This run uses the IHP SG13G2 PDK with a modified .lib file. The gates' delay, capacitance and power values were changed, so the results differ from those of the original IHP SG13G2. The other PDK files (.lef, .gds, wire RC) are unchanged.

[config.mk]
export PLATFORM = ihp-sg13g2
export DESIGN_NAME = traffic_junction_ctrl_flat
export DESIGN_NICKNAME = d
export VERILOG_FILES = /design/src/rtl/traffic_junction_ctrl_pkg.sv /design/src/rtl/traffic_junction_ctrl_if.sv /design/src/rtl/traffic_junction_ctrl_seg7.sv /design/src/rtl/traffic_junction_ctrl.sv /design/src/flat_wrapper.sv
export SDC_FILE = /design/constraint.sdc
export NUM_CORES = 1
export LEC_CHECK = 0
export ABC_AREA = 0
export ABC_CLOCK_PERIOD_IN_PS = 6150
export BUFFER_PORTS_ARGS = -buffer_cell sg13g2_buf_2
export CORE_MARGIN = 22
export CORE_UTILIZATION = 35
export CTS_CLUSTER_SIZE = 6
export DETAILED_ROUTE_END_ITERATION = 8
export LIB_FILES = /design/modified/sg13g2_stdcell_typ_1p20V_25C.lib
export MAX_ROUTING_LAYER = Metal4
export PLACE_DENSITY = 0.54
export SLEW_MARGIN = 10
export SYNTH_ARGS = -nofsm -noshare
export SYNTH_HDL_FRONTEND = slang
export SYNTH_HIERARCHICAL = 1
export SYNTH_SLANG_ARGS = --single-unit
export TNS_END_PERCENT = 30
[constraint.sdc]
create_clock -name clk -period 6.15 [get_ports clk]
set_clock_uncertainty 0.2 [all_clocks]
set_input_delay 0.615 -clock clk [delete_from_list [all_inputs] [get_ports clk]]
set_output_delay 0.615 -clock clk [all_outputs]
set_load 0.01 [all_outputs]
[src/rtl/traffic_junction_ctrl_pkg.sv]
// Shared encodings for the junction controller: FSM states, lamp bit slots, 7-seg glyphs.
package traffic_junction_ctrl_pkg;

   typedef enum logic [2:0] {
      ST_STARTUP,
      ST_CLEAR,
      ST_RED_YEL,
      ST_GREEN,
      ST_GRN_BLINK,
      ST_YELLOW,
      ST_FLASH
   } state_e;

   // One approach's lamp head packed as {red, yel, grn}
   typedef logic [2:0] lamp_t;
   localparam int LMP_RED = 2;
   localparam int LMP_YEL = 1;
   localparam int LMP_GRN = 0;

   // gfedcba, active-high
   localparam logic [6:0] SEG_DASH = 7'b1000000;
   localparam logic [6:0] SEG_DIGIT [10] = '{
      7'b0111111, 7'b0000110, 7'b1011011, 7'b1001111, 7'b1100110,
      7'b1101101, 7'b1111101, 7'b0000111, 7'b1111111, 7'b1101111
   };

   function automatic logic blink_state(state_e s);
      return (s == ST_STARTUP) || (s == ST_GRN_BLINK) || (s == ST_FLASH);
   endfunction

endpackage

[src/rtl/traffic_junction_ctrl_if.sv]
// Junction controller pin bundle: control/request inputs in, lamp and display outputs out.
interface traffic_junction_ctrl_if #(parameter int NUM_DIR = 2);
   localparam int AW = $clog2(NUM_DIR);

   logic               ena;
   logic               flash_req;
   logic [NUM_DIR-1:0] demand;
   logic [NUM_DIR-1:0] lamp_red;
   logic [NUM_DIR-1:0] lamp_yel;
   logic [NUM_DIR-1:0] lamp_grn;
   logic [AW-1:0]      active_dir;
   logic [3:0]         countdown;
   logic [6:0]         seg;

   modport master (
      input  ena, flash_req, demand,
      output lamp_red, lamp_yel, lamp_grn, active_dir, countdown, seg
   );

   modport slave (
      output ena, flash_req, demand,
      input  lamp_red, lamp_yel, lamp_grn, active_dir, countdown, seg
   );
endinterface

[src/rtl/traffic_junction_ctrl_seg7.sv]
// Countdown digit to 7-seg glyph; anything above 9 shows a dash.
module seg7_decoder
   import traffic_junction_ctrl_pkg::*;
(
   input  logic [3:0] val,
   output logic [6:0] seg
);
   always_comb begin
      seg = SEG_DASH;
      if (val < 4'd10) seg = SEG_DIGIT[val];
   end
endmodule

[src/rtl/traffic_junction_ctrl.sv]
// Round-robin multi-approach junction controller with all-red clearance,
// optional demand skipping, flash mode, tick prescaler and 7-seg countdown.
module traffic_junction_ctrl
   import traffic_junction_ctrl_pkg::*;
#(
   parameter int NUM_DIR       = 2,
   parameter int TICK_DIV      = 1,
   parameter int T_STARTUP     = 6,
   parameter int T_CLEAR       = 2,
   parameter int T_RED_YELLOW  = 3,
   parameter int T_GREEN       = 9,
   parameter int T_GREEN_BLINK = 5,
   parameter int T_YELLOW      = 3,
   parameter int DEMAND_MODE   = 0
) (
   input  logic                    clk,
   input  logic                    rst_n,
   traffic_junction_ctrl_if.master bus
);
   localparam int AW = $clog2(NUM_DIR);
   localparam int PW = (TICK_DIV > 1) ? $clog2(TICK_DIV) : 1;

   state_e             state, nxt;
   logic [AW-1:0]      active_dir, rr_dir, idx;
   logic [PW-1:0]      presc;
   logic [3:0]         cnt, t_cur, countdown;
   logic [NUM_DIR-1:0] dem_lat;
   logic               blink, first_clr, tick, fin, adv, rr_hit, flash;

   function automatic logic [3:0] phase_len(state_e s);
      case (s)
         ST_STARTUP:   return 4'(T_STARTUP);
         ST_CLEAR:     return 4'(T_CLEAR);
         ST_RED_YEL:   return 4'(T_RED_YELLOW);
         ST_GREEN:     return 4'(T_GREEN);
         ST_GRN_BLINK: return 4'(T_GREEN_BLINK);
         ST_YELLOW:    return 4'(T_YELLOW);
         default:      return 4'd0;
      endcase
   endfunction

   function automatic logic [AW-1:0] inc_dir(logic [AW-1:0] d);
      return (d == AW'(NUM_DIR - 1)) ? '0 : d + 1'b1;
   endfunction

   assign flash     = bus.flash_req;
   assign tick      = (presc == PW'(TICK_DIV - 1));
   assign t_cur     = phase_len(state);
   assign fin       = (cnt == t_cur - 4'd1);
   assign countdown = (state == ST_FLASH) ? 4'd0 : t_cur - cnt;

   // First latched requester after the current owner, wrapping onto itself
   always_comb begin
      rr_dir = inc_dir(active_dir);
      rr_hit = 1'b0;
      idx    = '0;
      if (DEMAND_MODE != 0) begin
         for (int k = 1; k <= NUM_DIR; k++) begin
            idx = AW'((int'(active_dir) + k) % NUM_DIR);
            if (!rr_hit && dem_lat[idx]) begin
               rr_hit = 1'b1;
               rr_dir = idx;
            end
         end
      end
   end

   // Transition request; only acted on when a tick lands
   always_comb begin
      nxt = state;
      adv = 1'b0;
      case (state)
         ST_STARTUP:   begin adv = fin;         nxt = flash ? ST_FLASH : ST_CLEAR;     end
         ST_CLEAR:     begin adv = fin | flash; nxt = flash ? ST_FLASH : ST_RED_YEL;   end
         ST_RED_YEL:   begin adv = fin | flash; nxt = flash ? ST_FLASH : ST_GREEN;     end
         ST_GREEN:     begin adv = fin | flash; nxt = flash ? ST_YELLOW : ST_GRN_BLINK; end
         ST_GRN_BLINK: begin adv = fin | flash; nxt = ST_YELLOW;                       end
         ST_YELLOW:    begin adv = fin;         nxt = flash ? ST_FLASH : ST_CLEAR;     end
         ST_FLASH:     begin adv = !flash;      nxt = ST_CLEAR;                        end
         default:      begin adv = 1'b1;        nxt = ST_STARTUP;                      end
      endcase
   end

   always_ff @(posedge clk) begin
      if (!rst_n) begin
         state      <= ST_STARTUP;
         active_dir <= '0;
         presc      <= '0;
         cnt        <= '0;
         blink      <= 1'b0;
         dem_lat    <= '0;
         first_clr  <= 1'b1;
      end else if (bus.ena) begin
         presc   <= tick ? '0 : presc + 1'b1;
         dem_lat <= dem_lat | bus.demand;
         if (tick) begin
            if (adv) begin
               state <= nxt;
               cnt   <= '0;
               blink <= blink_state(state) && blink_state(nxt) && !blink;
               if (state == ST_CLEAR && nxt == ST_RED_YEL) begin
                  first_clr <= 1'b0;
                  if (!first_clr) active_dir <= rr_dir;
               end
               // later NBA on the same bit: clearing beats a same-cycle request
               if (nxt == ST_GREEN) dem_lat[active_dir] <= 1'b0;
            end else begin
               if (state != ST_FLASH) cnt <= cnt + 4'd1;
               blink <= blink_state(state) ? !blink : 1'b0;
            end
         end
      end
   end

   for (genvar i = 0; i < NUM_DIR; i++) begin : g_lane
      lamp_t lamp;
      logic  act;
      assign act = (active_dir == AW'(i));
      always_comb begin
         lamp = '0;
         case (state)
            ST_STARTUP, ST_FLASH: lamp[LMP_YEL] = blink;
            ST_CLEAR:   lamp[LMP_RED] = 1'b1;
            ST_RED_YEL: begin lamp[LMP_RED] = 1'b1; lamp[LMP_YEL] = act; end
            ST_GREEN:     begin lamp[LMP_RED] = !act; lamp[LMP_GRN] = act;         end
            ST_GRN_BLINK: begin lamp[LMP_RED] = !act; lamp[LMP_GRN] = act & blink; end
            ST_YELLOW:    begin lamp[LMP_RED] = !act; lamp[LMP_YEL] = act;         end
            default:    lamp[LMP_RED] = 1'b1;
         endcase
      end
      assign bus.lamp_red[i] = lamp[LMP_RED];
      assign bus.lamp_yel[i] = lamp[LMP_YEL];
      assign bus.lamp_grn[i] = lamp[LMP_GRN];
   end

   assign bus.active_dir = active_dir;
   assign bus.countdown  = countdown;

   seg7_decoder u_seg (
      .val (countdown),
      .seg (bus.seg)
   );

endmodule

[src/flat_wrapper.sv]
// flat-port wrapper written by rule: the top's interface ports become plain ports
module traffic_junction_ctrl_flat import traffic_junction_ctrl_pkg::*;
#(
   parameter int NUM_DIR       = 2,
   parameter int TICK_DIV      = 1,
   parameter int T_STARTUP     = 6,
   parameter int T_CLEAR       = 2,
   parameter int T_RED_YELLOW  = 3,
   parameter int T_GREEN       = 9,
   parameter int T_GREEN_BLINK = 5,
   parameter int T_YELLOW      = 3,
   parameter int DEMAND_MODE   = 0
)
  (clk, rst_n, bus_ena, bus_flash_req, bus_demand, bus_lamp_red, bus_lamp_yel, bus_lamp_grn, bus_active_dir, bus_countdown, bus_seg);
  traffic_junction_ctrl_if #(.NUM_DIR(NUM_DIR)) bus_i ();
  input  logic clk;
  input  logic rst_n;
  input wire logic [$bits(bus_i.ena)-1:0] bus_ena;
  input wire logic [$bits(bus_i.flash_req)-1:0] bus_flash_req;
  input wire logic [$bits(bus_i.demand)-1:0] bus_demand;
  output wire logic [$bits(bus_i.lamp_red)-1:0] bus_lamp_red;
  output wire logic [$bits(bus_i.lamp_yel)-1:0] bus_lamp_yel;
  output wire logic [$bits(bus_i.lamp_grn)-1:0] bus_lamp_grn;
  output wire logic [$bits(bus_i.active_dir)-1:0] bus_active_dir;
  output wire logic [$bits(bus_i.countdown)-1:0] bus_countdown;
  output wire logic [$bits(bus_i.seg)-1:0] bus_seg;
  assign bus_i.ena = bus_ena;
  assign bus_i.flash_req = bus_flash_req;
  assign bus_i.demand = bus_demand;
  assign bus_lamp_red = bus_i.lamp_red;
  assign bus_lamp_yel = bus_i.lamp_yel;
  assign bus_lamp_grn = bus_i.lamp_grn;
  assign bus_active_dir = bus_i.active_dir;
  assign bus_countdown = bus_i.countdown;
  assign bus_seg = bus_i.seg;
  traffic_junction_ctrl #(.NUM_DIR(NUM_DIR), .TICK_DIV(TICK_DIV), .T_STARTUP(T_STARTUP), .T_CLEAR(T_CLEAR), .T_RED_YELLOW(T_RED_YELLOW), .T_GREEN(T_GREEN), .T_GREEN_BLINK(T_GREEN_BLINK), .T_YELLOW(T_YELLOW), .DEMAND_MODE(DEMAND_MODE)) u_core (.clk(clk), .rst_n(rst_n), .bus(bus_i));
endmodule
[ihp-sg13g2_excerpts/config.mk]
# Some lines of ihp-sg13g2/config.mk
# The design's config.mk overrides what is set with ?=.
export DONT_USE_CELLS += \
sg13g2_lgcp_1 \
sg13g2_sighold \
sg13g2_slgcp_1 \
sg13g2_dfrbp_2
export MIN_ROUTING_LAYER    ?= Metal2
export MAX_ROUTING_LAYER    ?= Metal5
[ihp-sg13g2_excerpts/tech.lef]
# Some lines of ihp-sg13g2/lef/sg13g2_tech.lef
LAYER Metal2
  TYPE ROUTING ;
  DIRECTION VERTICAL ;
  PITCH 0.48 ;
  WIDTH 0.20 ;
END Metal2
LAYER Metal3
  TYPE ROUTING ;
  DIRECTION HORIZONTAL ;
  PITCH 0.42 ;
  WIDTH 0.20 ;
END Metal3
LAYER Metal4
  TYPE ROUTING ;
  DIRECTION VERTICAL ;
  PITCH 0.48 ;
  WIDTH 0.20 ;
END Metal4
LAYER Metal5
  TYPE ROUTING ;
  DIRECTION HORIZONTAL ;
  PITCH 0.42 ;
  WIDTH 0.20 ;
END Metal5
# Some lines of ihp-sg13g2/lef/sg13g2_stdcell.lef
SITE CoreSite
  CLASS CORE ;
  SIZE 0.48 BY 3.78 ;
END CoreSite
[ihp-sg13g2_excerpts/setRC.tcl]
# Some lines of ihp-sg13g2/setRC.tcl
# kohm/um and pF/um, for estimates until the routed wires are extracted.
set_layer_rc -layer Metal2 -resistance 2.53519E-03 -capacitance 1.69121E-04
set_layer_rc -layer Metal3 -resistance 1.54329E-03 -capacitance 1.82832E-04
set_layer_rc -layer Metal4 -resistance 6.31424E-04 -capacitance 1.66454E-04
set_layer_rc -layer Metal5 -resistance 6.84051E-04 -capacitance 8.57431E-05
set_wire_rc -signal -resistance 2.07259E-03 -capacitance 1.73072E-04
set_wire_rc -clock -resistance 2.48603E-03 -capacitance 1.44812E-04
[ihp-sg13g2_excerpts/modified/cells.lib]
/* Modified .lib (not the original IHP SG13G2 values) */
/* Excerpt of the modified library that the flow read. Cells: for some kinds of gate, the type with
   the most instances after synthesis (run 1). It also covers part of the worst setup path after
   synthesis (run 1). Delay tables are given for some arcs of that path, cut to the rows and columns
   near its slews and loads. Further tables are examples, with their first few index points only.
   Other cells, attributes and tables are omitted. */
/* /design/modified/sg13g2_stdcell_typ_1p20V_25C.lib (modified) */
library (sg13g2_stdcell_typ_1p20V_25C) {
  delay_model : table_lookup;
  capacitive_load_unit (1,pf);
  leakage_power_unit : "1pW";
  time_unit : "1ns";
  voltage_unit : "1V";
  nom_voltage : 1.2;
  power_lut_template (POWER_7x7ds1) {
    variable_1 : input_transition_time;
    variable_2 : total_output_net_capacitance;
  }
  lu_table_template (TIMING_DELAY_7x7ds1) {
    variable_1 : input_net_transition;
    variable_2 : total_output_net_capacitance;
  }
  power_lut_template (passive_POWER_7x1ds1) {
    variable_1 : input_transition_time;
  }
  cell (sg13g2_a21oi_1) {
    area : 9.072;
    cell_leakage_power : 74.41;
    pin (Y) {
      direction : "output";
      function : "!((A1*A2)+B1)";
      timing () {
        related_pin : "A2";
        timing_sense : negative_unate;
        timing_type : combinational;
        cell_fall (TIMING_DELAY_7x7ds1) {
          index_1 ("0.0186, 0.0966, 0.174, 0.3294, 0.6408");
          index_2 ("0.001, 0.0234");
          values ( \
            "0.0467872, 0.14792", \
            "0.077602, 0.187874", \
            "0.0978578, 0.222478", \
            "0.126031, 0.279545", \
            "0.164343, 0.368961" \
          );
        }
      }
      internal_power () {
        related_pin : "B1";
        rise_power (POWER_7x7ds1) {
          index_1 ("0.0186, 0.0966");
          index_2 ("0.001, 0.0234");
          values ( \
            "0.0035497, 0.00425793", \
            "0.00345561, 0.00386402" \
          );
        }
      }
    }
    pin (A1) {
      direction : "input";
      capacitance : 0.00298378;
    }
    pin (A2) {
      direction : "input";
      capacitance : 0.003019;
    }
    pin (B1) {
      direction : "input";
      capacitance : 0.00284951;
    }
  }
  cell (sg13g2_and2_1) {
    area : 9.072;
    cell_leakage_power : 103.208;
    pin (X) {
      direction : "output";
      function : "(A*B)";
      timing () {
        related_pin : "A";
        timing_sense : positive_unate;
        timing_type : combinational;
        cell_rise (TIMING_DELAY_7x7ds1) {
          index_1 ("0.0186, 0.0966");
          index_2 ("0.001, 0.0234, 0.039");
          values ( \
            "0.0636456, 0.129679, 0.171634", \
            "0.0945477, 0.161515, 0.203397" \
          );
        }
      }
    }
    pin (A) {
      direction : "input";
      capacitance : 0.0020849;
    }
    pin (B) {
      direction : "input";
      capacitance : 0.00207962;
    }
  }
  cell (sg13g2_buf_1) {
    area : 7.2576;
    cell_leakage_power : 94.8726;
    pin (X) {
      direction : "output";
      function : "A";
      timing () {
        related_pin : "A";
        timing_sense : positive_unate;
        timing_type : combinational;
        cell_fall (TIMING_DELAY_7x7ds1) {
          index_1 ("0.0186, 0.0966");
          index_2 ("0.0234, 0.039");
          values ( \
            "0.167231, 0.2213", \
            "0.220311, 0.274482" \
          );
        }
      }
    }
    pin (A) {
      direction : "input";
      capacitance : 0.00239919;
    }
  }
  cell (sg13g2_dfrbpq_1) {
    area : 48.9888;
    cell_leakage_power : 495.201;
    pin (Q) {
      direction : "output";
      function : "IQ";
      timing () {
        related_pin : "CLK";
        timing_sense : non_unate;
        timing_type : rising_edge;
        cell_fall (TIMING_DELAY_7x7ds1) {
          index_1 ("0.0186, 0.0966");
          index_2 ("0.001, 0.0234");
          values ( \
            "0.266913, 0.361774", \
            "0.331977, 0.427056" \
          );
        }
      }
    }
    pin (CLK) {
      direction : "input";
      capacitance : 0.00274198;
      internal_power () {
        rise_power (passive_POWER_7x1ds1) {
          index_1 ("0.0186, 0.0966, 0.174");
          values ( \
            "0.0194424, 0.0187625, 0.0188089" \
          );
        }
      }
    }
    pin (D) {
      direction : "input";
      capacitance : 0.00140542;
    }
    pin (RESET_B) {
      direction : "input";
      capacitance : 0.00503579;
    }
    ff (IQ,IQN) {
      clear : "RESET_B'";
      clocked_on : "CLK";
      next_state : "D";
    }
  }
  cell (sg13g2_inv_1) {
    area : 5.4432;
    cell_leakage_power : 62.3732;
    pin (Y) {
      direction : "output";
      function : "!(A)";
      timing () {
        related_pin : "A";
        timing_sense : negative_unate;
        timing_type : combinational;
        cell_rise (TIMING_DELAY_7x7ds1) {
          index_1 ("0.0186, 0.0966, 0.174");
          index_2 ("0.001, 0.0234");
          values ( \
            "0.0322866, 0.133288", \
            "0.0625384, 0.199985", \
            "0.0776511, 0.252817" \
          );
        }
      }
    }
    pin (A) {
      direction : "input";
      capacitance : 0.0028101;
    }
  }
  cell (sg13g2_mux2_1) {
    area : 18.144;
    cell_leakage_power : 246.339;
    pin (X) {
      direction : "output";
      function : "(!S*A0)+(S*A1)";
      timing () {
        related_pin : "A0";
        timing_sense : positive_unate;
        timing_type : combinational;
        cell_rise (TIMING_DELAY_7x7ds1) {
          index_1 ("0.0186, 0.0966");
          index_2 ("0.001, 0.0234");
          values ( \
            "0.099536, 0.188509", \
            "0.144279, 0.233672" \
          );
        }
      }
    }
    pin (A0) {
      direction : "input";
      capacitance : 0.00264152;
    }
    pin (A1) {
      direction : "input";
      capacitance : 0.00274038;
    }
    pin (S) {
      direction : "input";
      capacitance : 0.00479779;
    }
  }
  cell (sg13g2_nand2_1) {
    area : 7.2576;
    cell_leakage_power : 63.3716;
    pin (Y) {
      direction : "output";
      function : "!(A*B)";
    }
    pin (A) {
      direction : "input";
      capacitance : 0.00225103;
    }
    pin (B) {
      direction : "input";
      capacitance : 0.00232293;
    }
  }
  cell (sg13g2_nand2b_1) {
    area : 9.072;
    pin (Y) {
      direction : "output";
      function : "!(!A_N*B)";
      timing () {
        related_pin : "B";
        timing_sense : negative_unate;
        timing_type : combinational;
        cell_rise (TIMING_DELAY_7x7ds1) {
          index_1 ("0.0966, 0.174, 0.3294");
          index_2 ("0.001, 0.0234, 0.039");
          values ( \
            "0.0633304, 0.161932, 0.215781", \
            "0.0800696, 0.20386, 0.263717", \
            "0.102435, 0.269586, 0.34426" \
          );
        }
      }
    }
    pin (A_N) {
      direction : "input";
      capacitance : 0.0017489;
    }
    pin (B) {
      direction : "input";
      capacitance : 0.00235979;
    }
  }
  cell (sg13g2_nor2_1) {
    area : 7.2576;
    cell_leakage_power : 50.5833;
    pin (Y) {
      direction : "output";
      function : "!(A+B)";
      timing () {
        related_pin : "B";
        timing_sense : negative_unate;
        timing_type : combinational;
        cell_rise (TIMING_DELAY_7x7ds1) {
          index_1 ("0.0966, 0.174");
          index_2 ("0.001, 0.0234");
          values ( \
            "0.0559856, 0.19506", \
            "0.0678472, 0.226991" \
          );
        }
      }
    }
    pin (A) {
      direction : "input";
      capacitance : 0.00273661;
    }
    pin (B) {
      direction : "input";
      capacitance : 0.00262715;
    }
  }
  cell (sg13g2_o21ai_1) {
    area : 9.072;
    cell_leakage_power : 138.038;
    pin (Y) {
      direction : "output";
      function : "!((A1+A2)*B1)";
      timing () {
        related_pin : "A2";
        timing_sense : negative_unate;
        timing_type : combinational;
        cell_fall (TIMING_DELAY_7x7ds1) {
          index_1 ("0.3294, 0.6408, 1.263");
          index_2 ("0.001, 0.0234, 0.039");
          values ( \
            "0.163446, 0.442018, 0.580116", \
            "0.191688, 0.56912, 0.73865", \
            "0.216085, 0.746574, 0.970868" \
          );
        }
      }
      internal_power () {
        related_pin : "B1";
        rise_power (POWER_7x7ds1) {
          index_1 ("0.0186, 0.0966, 0.174");
          index_2 ("0.001, 0.0234, 0.039");
          values ( \
            "0.00246838, 0.00321691, 0.0032058", \
            "0.00224484, 0.0028729, 0.0029297", \
            "0.00246096, 0.00266206, 0.0028608" \
          );
        }
      }
    }
    pin (A1) {
      direction : "input";
      capacitance : 0.00316926;
    }
    pin (A2) {
      direction : "input";
      capacitance : 0.00314016;
    }
    pin (B1) {
      direction : "input";
      capacitance : 0.00301705;
    }
  }
  cell (sg13g2_or2_1) {
    area : 9.072;
    cell_leakage_power : 71.2349;
    pin (X) {
      direction : "output";
      function : "(A+B)";
    }
    pin (A) {
      direction : "input";
      capacitance : 0.00264156;
    }
    pin (B) {
      direction : "input";
      capacitance : 0.00245792;
    }
  }
  cell (sg13g2_or3_1) {
    area : 12.7008;
    pin (X) {
      direction : "output";
      function : "(A+B+C)";
      timing () {
        related_pin : "C";
        timing_sense : positive_unate;
        timing_type : combinational;
        cell_fall (TIMING_DELAY_7x7ds1) {
          index_1 ("0.0186, 0.0966");
          index_2 ("0.001, 0.0234, 0.039");
          values ( \
            "0.113766, 0.189234, 0.228026", \
            "0.142718, 0.218843, 0.257329" \
          );
        }
      }
    }
    pin (A) {
      direction : "input";
      capacitance : 0.00277583;
    }
    pin (B) {
      direction : "input";
      capacitance : 0.00270456;
    }
    pin (C) {
      direction : "input";
      capacitance : 0.0025713;
    }
  }
  cell (sg13g2_tiehi) {
    area : 7.2576;
    cell_leakage_power : 40.6463;
    pin (L_HI) {
      direction : "output";
      function : "1";
    }
  }
  cell (sg13g2_xor2_1) {
    area : 14.5152;
    cell_leakage_power : 129.372;
    pin (X) {
      direction : "output";
      function : "(A^B)";
      timing () {
        related_pin : "A";
        timing_sense : non_unate;
        timing_type : combinational;
        cell_rise (TIMING_DELAY_7x7ds1) {
          index_1 ("0.0186, 0.0966, 0.174");
          index_2 ("0.001, 0.0234, 0.039");
          values ( \
            "0.0869148, 0.282187, 0.415929", \
            "0.129263, 0.331175, 0.465352", \
            "0.155178, 0.372412, 0.507713" \
          );
        }
      }
    }
    pin (A) {
      direction : "input";
      capacitance : 0.00413659;
    }
    pin (B) {
      direction : "input";
      capacitance : 0.00369764;
    }
  }
}
Results with the modified .lib:
### The excerpt's cells in the synthesized netlist (run 1)

Cells by type
* a21oi_1: count 23, area of all instances 208.7 sq um
* o21ai_1: count 22, area of all instances 199.6 sq um
* nor2_1: count 15, area of all instances 108.9 sq um
* nand2_1: count 12, area of all instances 87.1 sq um
* dfrbpq_1: count 10, area of all instances 489.9 sq um
* inv_1: count 10, area of all instances 54.4 sq um
* nand2b_1: count 7, area of all instances 63.5 sq um
* or2_1: count 7, area of all instances 63.5 sq um
* buf_1: count 7, area of all instances 50.8 sq um
* mux2_1: count 3, area of all instances 54.4 sq um
* or3_1: count 3, area of all instances 38.1 sq um
* and2_1: count 3, area of all instances 27.2 sq um
* xor2_1: count 2, area of all instances 29.0 sq um
* tiehi: count 1, area of all instances 7.3 sq um
* other types (16): count 47, area of all instances 556.8 sq um
* total: count 172, area of all instances 2039.2 sq um

### Slew, load and delay along the worst setup path after synthesis (run 1)

No wires, ideal clock.

* kind: register -> output
* clock arrival at the launching flip-flop: 0.0000 ns

Arcs
* dfrbpq_1: arc CLK->Q, edges rise->fall, input slew 0.0000 ns, fanout 5, output load 0.0124 pF, cell delay 0.2998 ns
* buf_1: arc A->X, edges fall->fall, input slew 0.0818 ns, fanout 10, output load 0.0258 pF, cell delay 0.2186 ns
* nor2_1: arc B->Y, edges fall->rise, input slew 0.1355 ns, fanout 2, output load 0.0060 pF, cell delay 0.0951 ns
* a21oi_1: arc A2->Y, edges rise->fall, input slew 0.0835 ns, fanout 1, output load 0.0030 pF, cell delay 0.0820 ns
* o21ai_1: arc A2->Y, edges fall->rise, input slew 0.0727 ns, fanout 5, output load 0.0154 pF, cell delay 0.3321 ns
* a21oi_1: arc A2->Y, edges rise->fall, input slew 0.3418 ns, fanout 1, output load 0.0025 pF, cell delay 0.1378 ns
* or3_1: arc C->X, edges fall->fall, input slew 0.0806 ns, fanout 1, output load 0.0027 pF, cell delay 0.1425 ns
* a21o_1: arc A1->X, edges fall->fall, input slew 0.0346 ns, fanout 1, output load 0.0029 pF, cell delay 0.1109 ns
* a221oi_1: arc A2->Y, edges fall->rise, input slew 0.0301 ns, fanout 9, output load 0.0314 pF, cell delay 0.4206 ns
* o21ai_1: arc A2->Y, edges rise->fall, input slew 0.4844 ns, fanout 1, output load 0.0023 pF, cell delay 0.1960 ns
* nand2b_1: arc B->Y, edges fall->rise, input slew 0.1441 ns, fanout 1, output load 0.0031 pF, cell delay 0.0843 ns
* o21ai_1: arc B1->Y, edges rise->fall, input slew 0.0623 ns, fanout 1, output load 0.0100 pF, cell delay 0.1530 ns

* arrival time: 2.2727 ns
* required time: 5.3350 ns
* slack: 3.0623 ns

Results with the modified .lib:
==> results of run 1 <==
[final timing paths]
kind | from | endpoint | slack, ps
max | u_core/state[1] | bus_seg[1] | 2100
min | u_core/cnt[3] | u_core/cnt[3] | 350
max reg2reg | u_core/state[0] | u_core/state[2] | 3500
min reg2reg | u_core/cnt[3] | u_core/cnt[3] | 350
[cell usage in the layout, fill, tap and decap left out, drive strengths merged, types with 2 or more instances in the layout]
master and instances:
a21oi 24, nor2b 6, and2 3, nand2 12, nor3 3, buf 40
xor2 2, o21ai 22, a21o 6, or3 3, a221oi 4, nand2b 8
nand3 10, or2 7, a22oi 5, inv 10, tiehi 10, dfrbpq 10
mux2 3, nor2 15, nand3b 2
[power by group through the flow]
| stage | logic, uW | registers (uW) | clock network, uW |
|---|---|---|---|
| finish | 37.3 | 157 | 38.3 |
| global placement | 36.6 | 159 | 0 |
| floorplan | 23.1 | 159 | 0 |
| global route | 40.6 | 156 | 42.1 |
| CTS | 37.4 | 156 | 40.0 |
| detailed placement | 37.3 | 160 | 0 |
[worst max-delay path, delay by kind of cell, from the launching register on]
family	cells	cell delay [ps]
AO/OA/AOI/OAI	7	1230
buffers and inverters	4	970
flip-flops	1	340
AND/OR/NAND/NOR	3	420
[per-stage QoR]
stage | power [uW] | cell area [um2]
after floorplan | 182 | 2100
after global placement | 196 | 2310
after detailed placement | 197 | 2310
after CTS | 234 | 2350
after global routing | 239 | 2350
final | 232 | 2350
[cell families after synthesis]
kind of cell           after synthesis
multiplexers                         4
AND/OR/NAND/NOR                     72
buffers and inverters               21
flip-flops                          10
XOR/XNOR                             3
other                                1
AO/OA/AOI/OAI                       61
[state kept, by name (all words and copies together), names as in the netlist]
register,cells
u_core/blink,1
u_core/cnt,4
u_core/state,3
u_core/bus.active_dir,1
u_core/first_clr,1
[layout make-up]
class / count / share of cell area
tie cells: 10 / 0.0308
clock buffers: 3 / 0.0185
flip-flops and latches: 10 / 0.208
multi-input cells: 140 / 0.589
inverters: 10 / 0.0231
repair buffers: 37 / 0.130
[routing by layer]
layer   vias up  part of all wire  global-route usage
Metal1      676                 -                   -
Metal2      588              0.50               0.108
Metal3       22              0.48              0.0706
Metal4        0             0.022                   0
Metal5        -                 0                   -
==> out/summary.md, run 1 <==
For this run, design rule violations remaining after detail routing come to 0. For the pin with the worst max-slew slack, the measured transition is 426 ps. For the maximum clock insertion buffer count, the log shows 2.

The relative max-transition margin is 0.830, and the area used by multi-input combinational logic is 1390 um2. The basic-gate share of the synthesized area counting and, or, nand and nor cells came out at 0.313. Sum of net half-perimeters after detailed placement: 3.74 mm.

The Metal3 routed wirelength came out at 2.20 mm. The total global routing overflow came out at 0. The worst-case IR drop observed on VDD is 0.668 mV. Dividing the detail-routed wire length by the instance count gives 21.7 um. The tools report the Metal4 routed wirelength as 102 um.

In this run, post-CTS repair resized a total of 0 instances. For the initial core utilization, the log shows 0.356. Setup slack on the critical path of the routed design comes to 2100 ps. The top-area cell type share of the netlist area works out to 0.240. At the worst endpoint, the arrival time is 3230 ps. Synthesis produced 172 cells. The minimum period implied by the final worst setup slack is 4050 ps.

The post-synthesis area per instance came out at 11.9 um2. The dominant combinational cell family by area after synthesis is simple AND/OR/NAND/NOR gates. The share of final-layout standard cells stronger than drive strength 1 was 0.124; the largest stage delay on the critical path was 400 ps.

The achievable frequency was 0.247 GHz. The portion of total power attributed to combinational logic was 0.161. The cell at the root of the clock tree was sg13g2_buf_4. The repair_antennas step left the layout with diodes totalling 0. The fraction of the cycle the final worst path needs is 0.658.

The number of stages on the worst hold path is 2. The internal power of the cells totals 198 uW. Final count of hold timing violations: 0. Traced cell by cell, the critical path runs through buf_1, buf_1, and2_1, a21oi_1, o21ai_1, nor2_1, o21ai_1, a21o_1, a221oi_1, buf_1, o21ai_1, nand2b_1, o21ai_1, buf_2. After detailed routing, the number of vias per cell comes to 6.12. In this run the power density over the cells is 98.7 nW/um2.

Most numerous cell in the Yosys netlist: sg13g2_a21oi_1. The detailed router finished its first iteration with 62 violations. After synthesis the cells add up to 2040 um2.

The number of cells on the worst reg-to-reg path is 8. First-pass GRT wire length: 7.34 mm. Via count of the first global-routing pass: 1,265. The leakage dissipation was 0.155 uW. The floorplan step set the die width to 120 um.

The parity-gate share of the synthesized area counting xor and xnor cells works out to 0.0214. Yosys attributes the largest share of cell area to sg13g2_dfrbpq_1 (24%), sg13g2_a21oi_1 (10%), sg13g2_o21ai_1 (9.8%), sg13g2_nor2_1 (5.3%), sg13g2_nand3_1 (4.4%). The sequential-to-total area share from yosys stat was 0.240; the net switching power of the design was 34.5 uW. The floorplan has 20 rows.

The detailed-router iteration count before antenna repair is 4, and the part of the total power dissipated in sequential elements is 0.674. After filler insertion, the fill cell instance count of the layout stands at 385. The setup violation total in the final timing report was 0; the aggregate global-route resource usage was 0.0607. The worst hold slack was 353 ps. The worst hold path belongs to the class register to register.

The area overhead of the layout relative to synthesis is 15.4%. The number of levels the H-tree was split into was 1; the number of antenna violations at the first check in global routing was 0. The floorplan step set the die height to 120 um.

The tools report the final cell count without fillers as 210. Along the worst path, the maximum fanout reaches 8. TritonCTS built the clock tree.

The max-fanout violation count was 0. The run finished with clean final reports. For the CTS buffer count, the log shows 3.

By count the netlist is led by sg13g2_a21oi_1 (23), sg13g2_o21ai_1 (22), sg13g2_nor2_1 (15). The clock net in this run drives a total of 10 sinks. Setup repair after global routing left no endpoint under its margin. Port buffer count: 21.

The total core area was 5730 um2. The detailed router placed 1,286 vias in this run. The setup path with the least slack is of type register to primary output. 24 I/O pins were placed.

Of all cell types, the one taking the most synthesized area is sg13g2_dfrbpq_1. The critical path data required time was 5330 ps. Clock slew seen by the registers of the worst setup and hold paths: 70 ps. The synthesized netlist contains 30 unique library cells. The core utilization of the finished layout was 0.410. The switching share of total power was 0.149; the number of max-capacitance violations reported was 0. The worst setup path is launched from a register. The compound-cell area share of the yosys netlist works out to 0.300. The tools report the total wire length after detailed routing as 4.56 mm. On the critical path, the stage with the largest delay is an instance of sg13g2_o21ai_1. The predominant post-synthesis flop cell was sg13g2_dfrbpq_1. Entering global routing, the biggest net connects 9 pins.

For the routability-driven placement congestion ratio, the log shows 0.659. In the final layout, flip-flops and latches occupy 490 um2. The proportion of power drawn by the clock network was 0.165. The portion of netlist area occupied by mux cells was 0.0454; the total routed wire length on the Metal2 layer was 2.26 mm. During synthesis, Yosys emitted a total of 5 warnings. For the worst-skew pair, the clock arrives at the later sink with an insertion delay of 280 ps. The post-CTS setup repair buffer count was 0.

By instance count, the cell type seen most on the critical path is sg13g2_o21ai_1. In the final timing run, aggregate negative setup slack is 0 ps. The logs give 218 for the number of nets at the end of the flow and 0 for the remaining antenna violation count after routing. For the max-slew violation total from the final report, the log shows 0.

The die covers 14,500 um2. Prior to clock tree synthesis, the placed netlist has a worst setup slack of 2460 ps. The design received a total of 0 well taps at floorplan. The worst setup path is captured at a primary output.

For this design, the CTS-stage hold fixing added 0 buffers. After detailed placement, the design holds a cell count of 207. Counting flops and latches in the post-synthesis netlist gives 10.
Power figures use the tool's default switching activity.
==> inputs of run 2 (changes only) <==
--- a/config.mk
+++ b/config.mk
@@ -6,7 +6,7 @@
 export NUM_CORES = 1
 export LEC_CHECK = 0
 export ABC_AREA = 0
-export ABC_CLOCK_PERIOD_IN_PS = 6150
+export ABC_CLOCK_PERIOD_IN_PS = 3360
 export BUFFER_PORTS_ARGS = -buffer_cell sg13g2_buf_2
 export CORE_MARGIN = 22
 export CORE_UTILIZATION = 35
@@ -14,7 +14,7 @@
 export DETAILED_ROUTE_END_ITERATION = 8
 export LIB_FILES = /design/modified/sg13g2_stdcell_typ_1p20V_25C.lib
 export MAX_ROUTING_LAYER = Metal4
-export PLACE_DENSITY = 0.54
+export PLACE_DENSITY = 0.56
 export SLEW_MARGIN = 10
 export SYNTH_ARGS = -nofsm -noshare
 export SYNTH_HDL_FRONTEND = slang
==> constraint.sdc (replaced) <==
create_clock -name clk -period 3.36 [get_ports clk]
set_clock_uncertainty 0.2 [all_clocks]
set_input_delay 0.336 -clock clk [delete_from_list [all_inputs] [get_ports clk]]
set_output_delay 0.336 -clock clk [all_outputs]
set_load 0.01 [all_outputs]
Results with the modified .lib:
==> out/summary.md, run 2 (synthesis gave the netlist of run 1 again) <==
The worst-case IR drop observed on VDD is 1.61 mV. The analysis attributes to cell leakage a power of 0.153 uW. The setup violation total in the final timing report came out at 0. The flow inserted 0 tap cells. Measured along the y axis, the die boundary spans 120 um. The run gives 0.618 as the routability-driven placement congestion ratio.

The count of nets left with antenna violations once routing finished came out at 0. Setup repair after global routing left no endpoint under its margin. The share of final-layout standard cells stronger than drive strength 1 was 0.146.

The clock slew seen by the registers of the worst setup and hold paths works out to 60 ps. After detailed routing, the average wire length per cell comes to 21.6 um. For the finished layout, the period the worst path requires is 3150 ps. The top cell types in the final layout, fill and taps aside, are sg13g2_a21oi_1 (23), sg13g2_buf_2 (22), sg13g2_o21ai_1 (22). The die span in x came out at 120 um.

The register with the most flip-flops in the layout has 4 of them. Entering global routing, the biggest net connects 9 pins. TritonCTS built the clock tree.

Area overhead of the layout relative to synthesis: 16.6%. The final route contains 1,320 vias. The count of placed standard cells including taps came out at 206.

The critical path is of the register to primary output type. The total core area came out at 5730 um2. The number of sinks driven by the clock tree is 10, and the number of DRC markers after the initial detailed-route iteration is 74. The I/O pin total is 24. The via count of the first global-routing pass came out at 1,288.

In this run the power density over the cells is 178 nW/um2. Once detailed placement completed, the half-perimeter wirelength came to 3.78 mm. The final count of hold timing violations came out at 0.

For the aggregate global-route resource usage, the log shows 0.0637. Adding up every negative setup slack in the final design gives 0 ps. Derived from the worst setup path, the maximum achievable clock frequency is 0.317 GHz. The initial core utilization is 0.356. The worst setup path is captured at a primary output. Register with the highest flop count: u_core/cnt.

The number of stages on the worst hold path is 2. The floorplan step defined a die boundary enclosing 14,500 um2. The fraction of the cycle the final worst path needs works out to 0.939. The run gives 0 as the number of antenna violations at the first check in global routing. In this run the worst path has a maximum fanout of 7.

The routed design has 4.59 mm of wire. On the worst path, the slowest cell contributes a delay of 410 ps. For the CTS buffer count, the log shows 3. The clock reaches the later pin of the worst-skew pair after 270 ps.

The number of placement rows was 20; the detailed-router iteration count before antenna repair was 4. Traced cell by cell, the critical path runs through and2_1, a21oi_1, o21ai_1, buf_1, xnor2_1, mux2_1, buf_1, or2_1, nand2_1, and3_1, buf_2. Once layout is complete, the cells apart from fillers number 212. Slowest library cell on the worst path: sg13g2_dfrbpq_2. The number of levels the H-tree was split into is 1. The number of nets at the end of the flow is 220, and the final total power is 423 uW.

For the worst flop-to-flop path, the logic depth is 9. The worst hold path belongs to the class input pin to register. The antenna diode instance count is 0. The pin slew with the least headroom to its limit was 333 ps; the max-fanout violation count was 0. The tools report the max-slew violation total from the final report as 0.

The number of max-capacitance violations reported came out at 0. The library cell used most frequently in the layout, excluding fill and tap cells, is sg13g2_a21oi_1. For this run the aggregate overflow at the end of global routing stands at 0. After detailed routing, the number of remaining DRC violations is 0.

The relative max-transition margin came out at 0.867. Using the TritonRoute via totals, the vias-per-cell ratio works out to 6.23. In this run the tool buffered the top-level ports with 21 buffer cells. The flow ran to the end, and the final reports show no timing, DRC or antenna violations. The tools report the data arrival time of the critical path as 2620 ps. The worst setup path is launched from a register. The first global-routing pass estimated 7.54 mm of wire.

In this run the deepest clock path goes through 2 buffers. The root buffer cell chosen for the clock tree is sg13g2_buf_4. Hold repair after CTS inserted 0 buffers. The most numerous cell type found on the critical path is sg13g2_buf_1. In the final layout, the registers with the most flip-flops are u_core/cnt: 4 flops, u_core/state: 3 flops.

The critical path data required time was 2820 ps.
run 2: report_power, final:
part,internal [uW],total [uW],switching [uW]
combinational,35.7,67.6,31.9
sequential,285,288,2.56
clock,41.5,67.9,26.3
total,362,423,60.8
run 2: final timing paths:
check	from	endpoint	slack [ps]
max	u_core/state[2]	bus_seg[3]	210
min	rst_n	u_core/first_clr	170
max reg2reg	u_core/state[1]	u_core/state[2]	540
min reg2reg	u_core/first_clr	u_core/first_clr	390
run 2: per-stage QoR:
| step | setup slack [ps] | utilization | hold slack, ps | area [um2] |
|---|---|---|---|---|
| 4_1_cts | 29.2 | 0.412 | 164 | 2360 |
| 5_1_grt | 14.4 | 0.415 | 180 | 2380 |
| 3_5_place_dp | 347 | 0.402 | 353 | 2300 |
| 2_1_floorplan | 551 | - | 259 | 2100 |
| 3_3_place_gp | 438 | 0.402 | 347 | 2300 |
| 6_report | 205 | 0.415 | 168 | 2380 |
run 2: timing repair:
| item | in CTS | in global routing |
|---|---|---|
| setup endpoints to repair | 1 | 8 |
| pin swaps | 1 | 2 |
| gates resized for setup | 0 | 5 |
| setup buffers | 2 | 1 |
run 2: final cells by class:
| class | count | area, um2 |
|---|---|---|
| tie cells | 10 | 72.6 |
| clock buffers | 3 | 43.5 |
| multi-input cells | 140 | 1390 |
| fillers | 392 | 3350 |
| repair buffers | 39 | 323 |
| inverters | 10 | 56.2 |
| flip-flops and latches | 10 | 494 |
run 2: worst max-delay path, delay by kind of cell (launching register included):
family          cells  cell delay (ps)
flops               1              410
mux                 1              310
xor+xnor            1              150
simple gates        4              510
buf+inv             3              560
compound gates      2              410
run 2: metal layers:
layer | wire length [um] | vias to the layer above | global-route usage
Metal1 | - | 682 | -
Metal2 | 2230 | 605 | 0.115
Metal3 | 2230 | 33 | 0.0728
Metal4 | 129 | 0 | 0
Metal5 | 0 | - | -
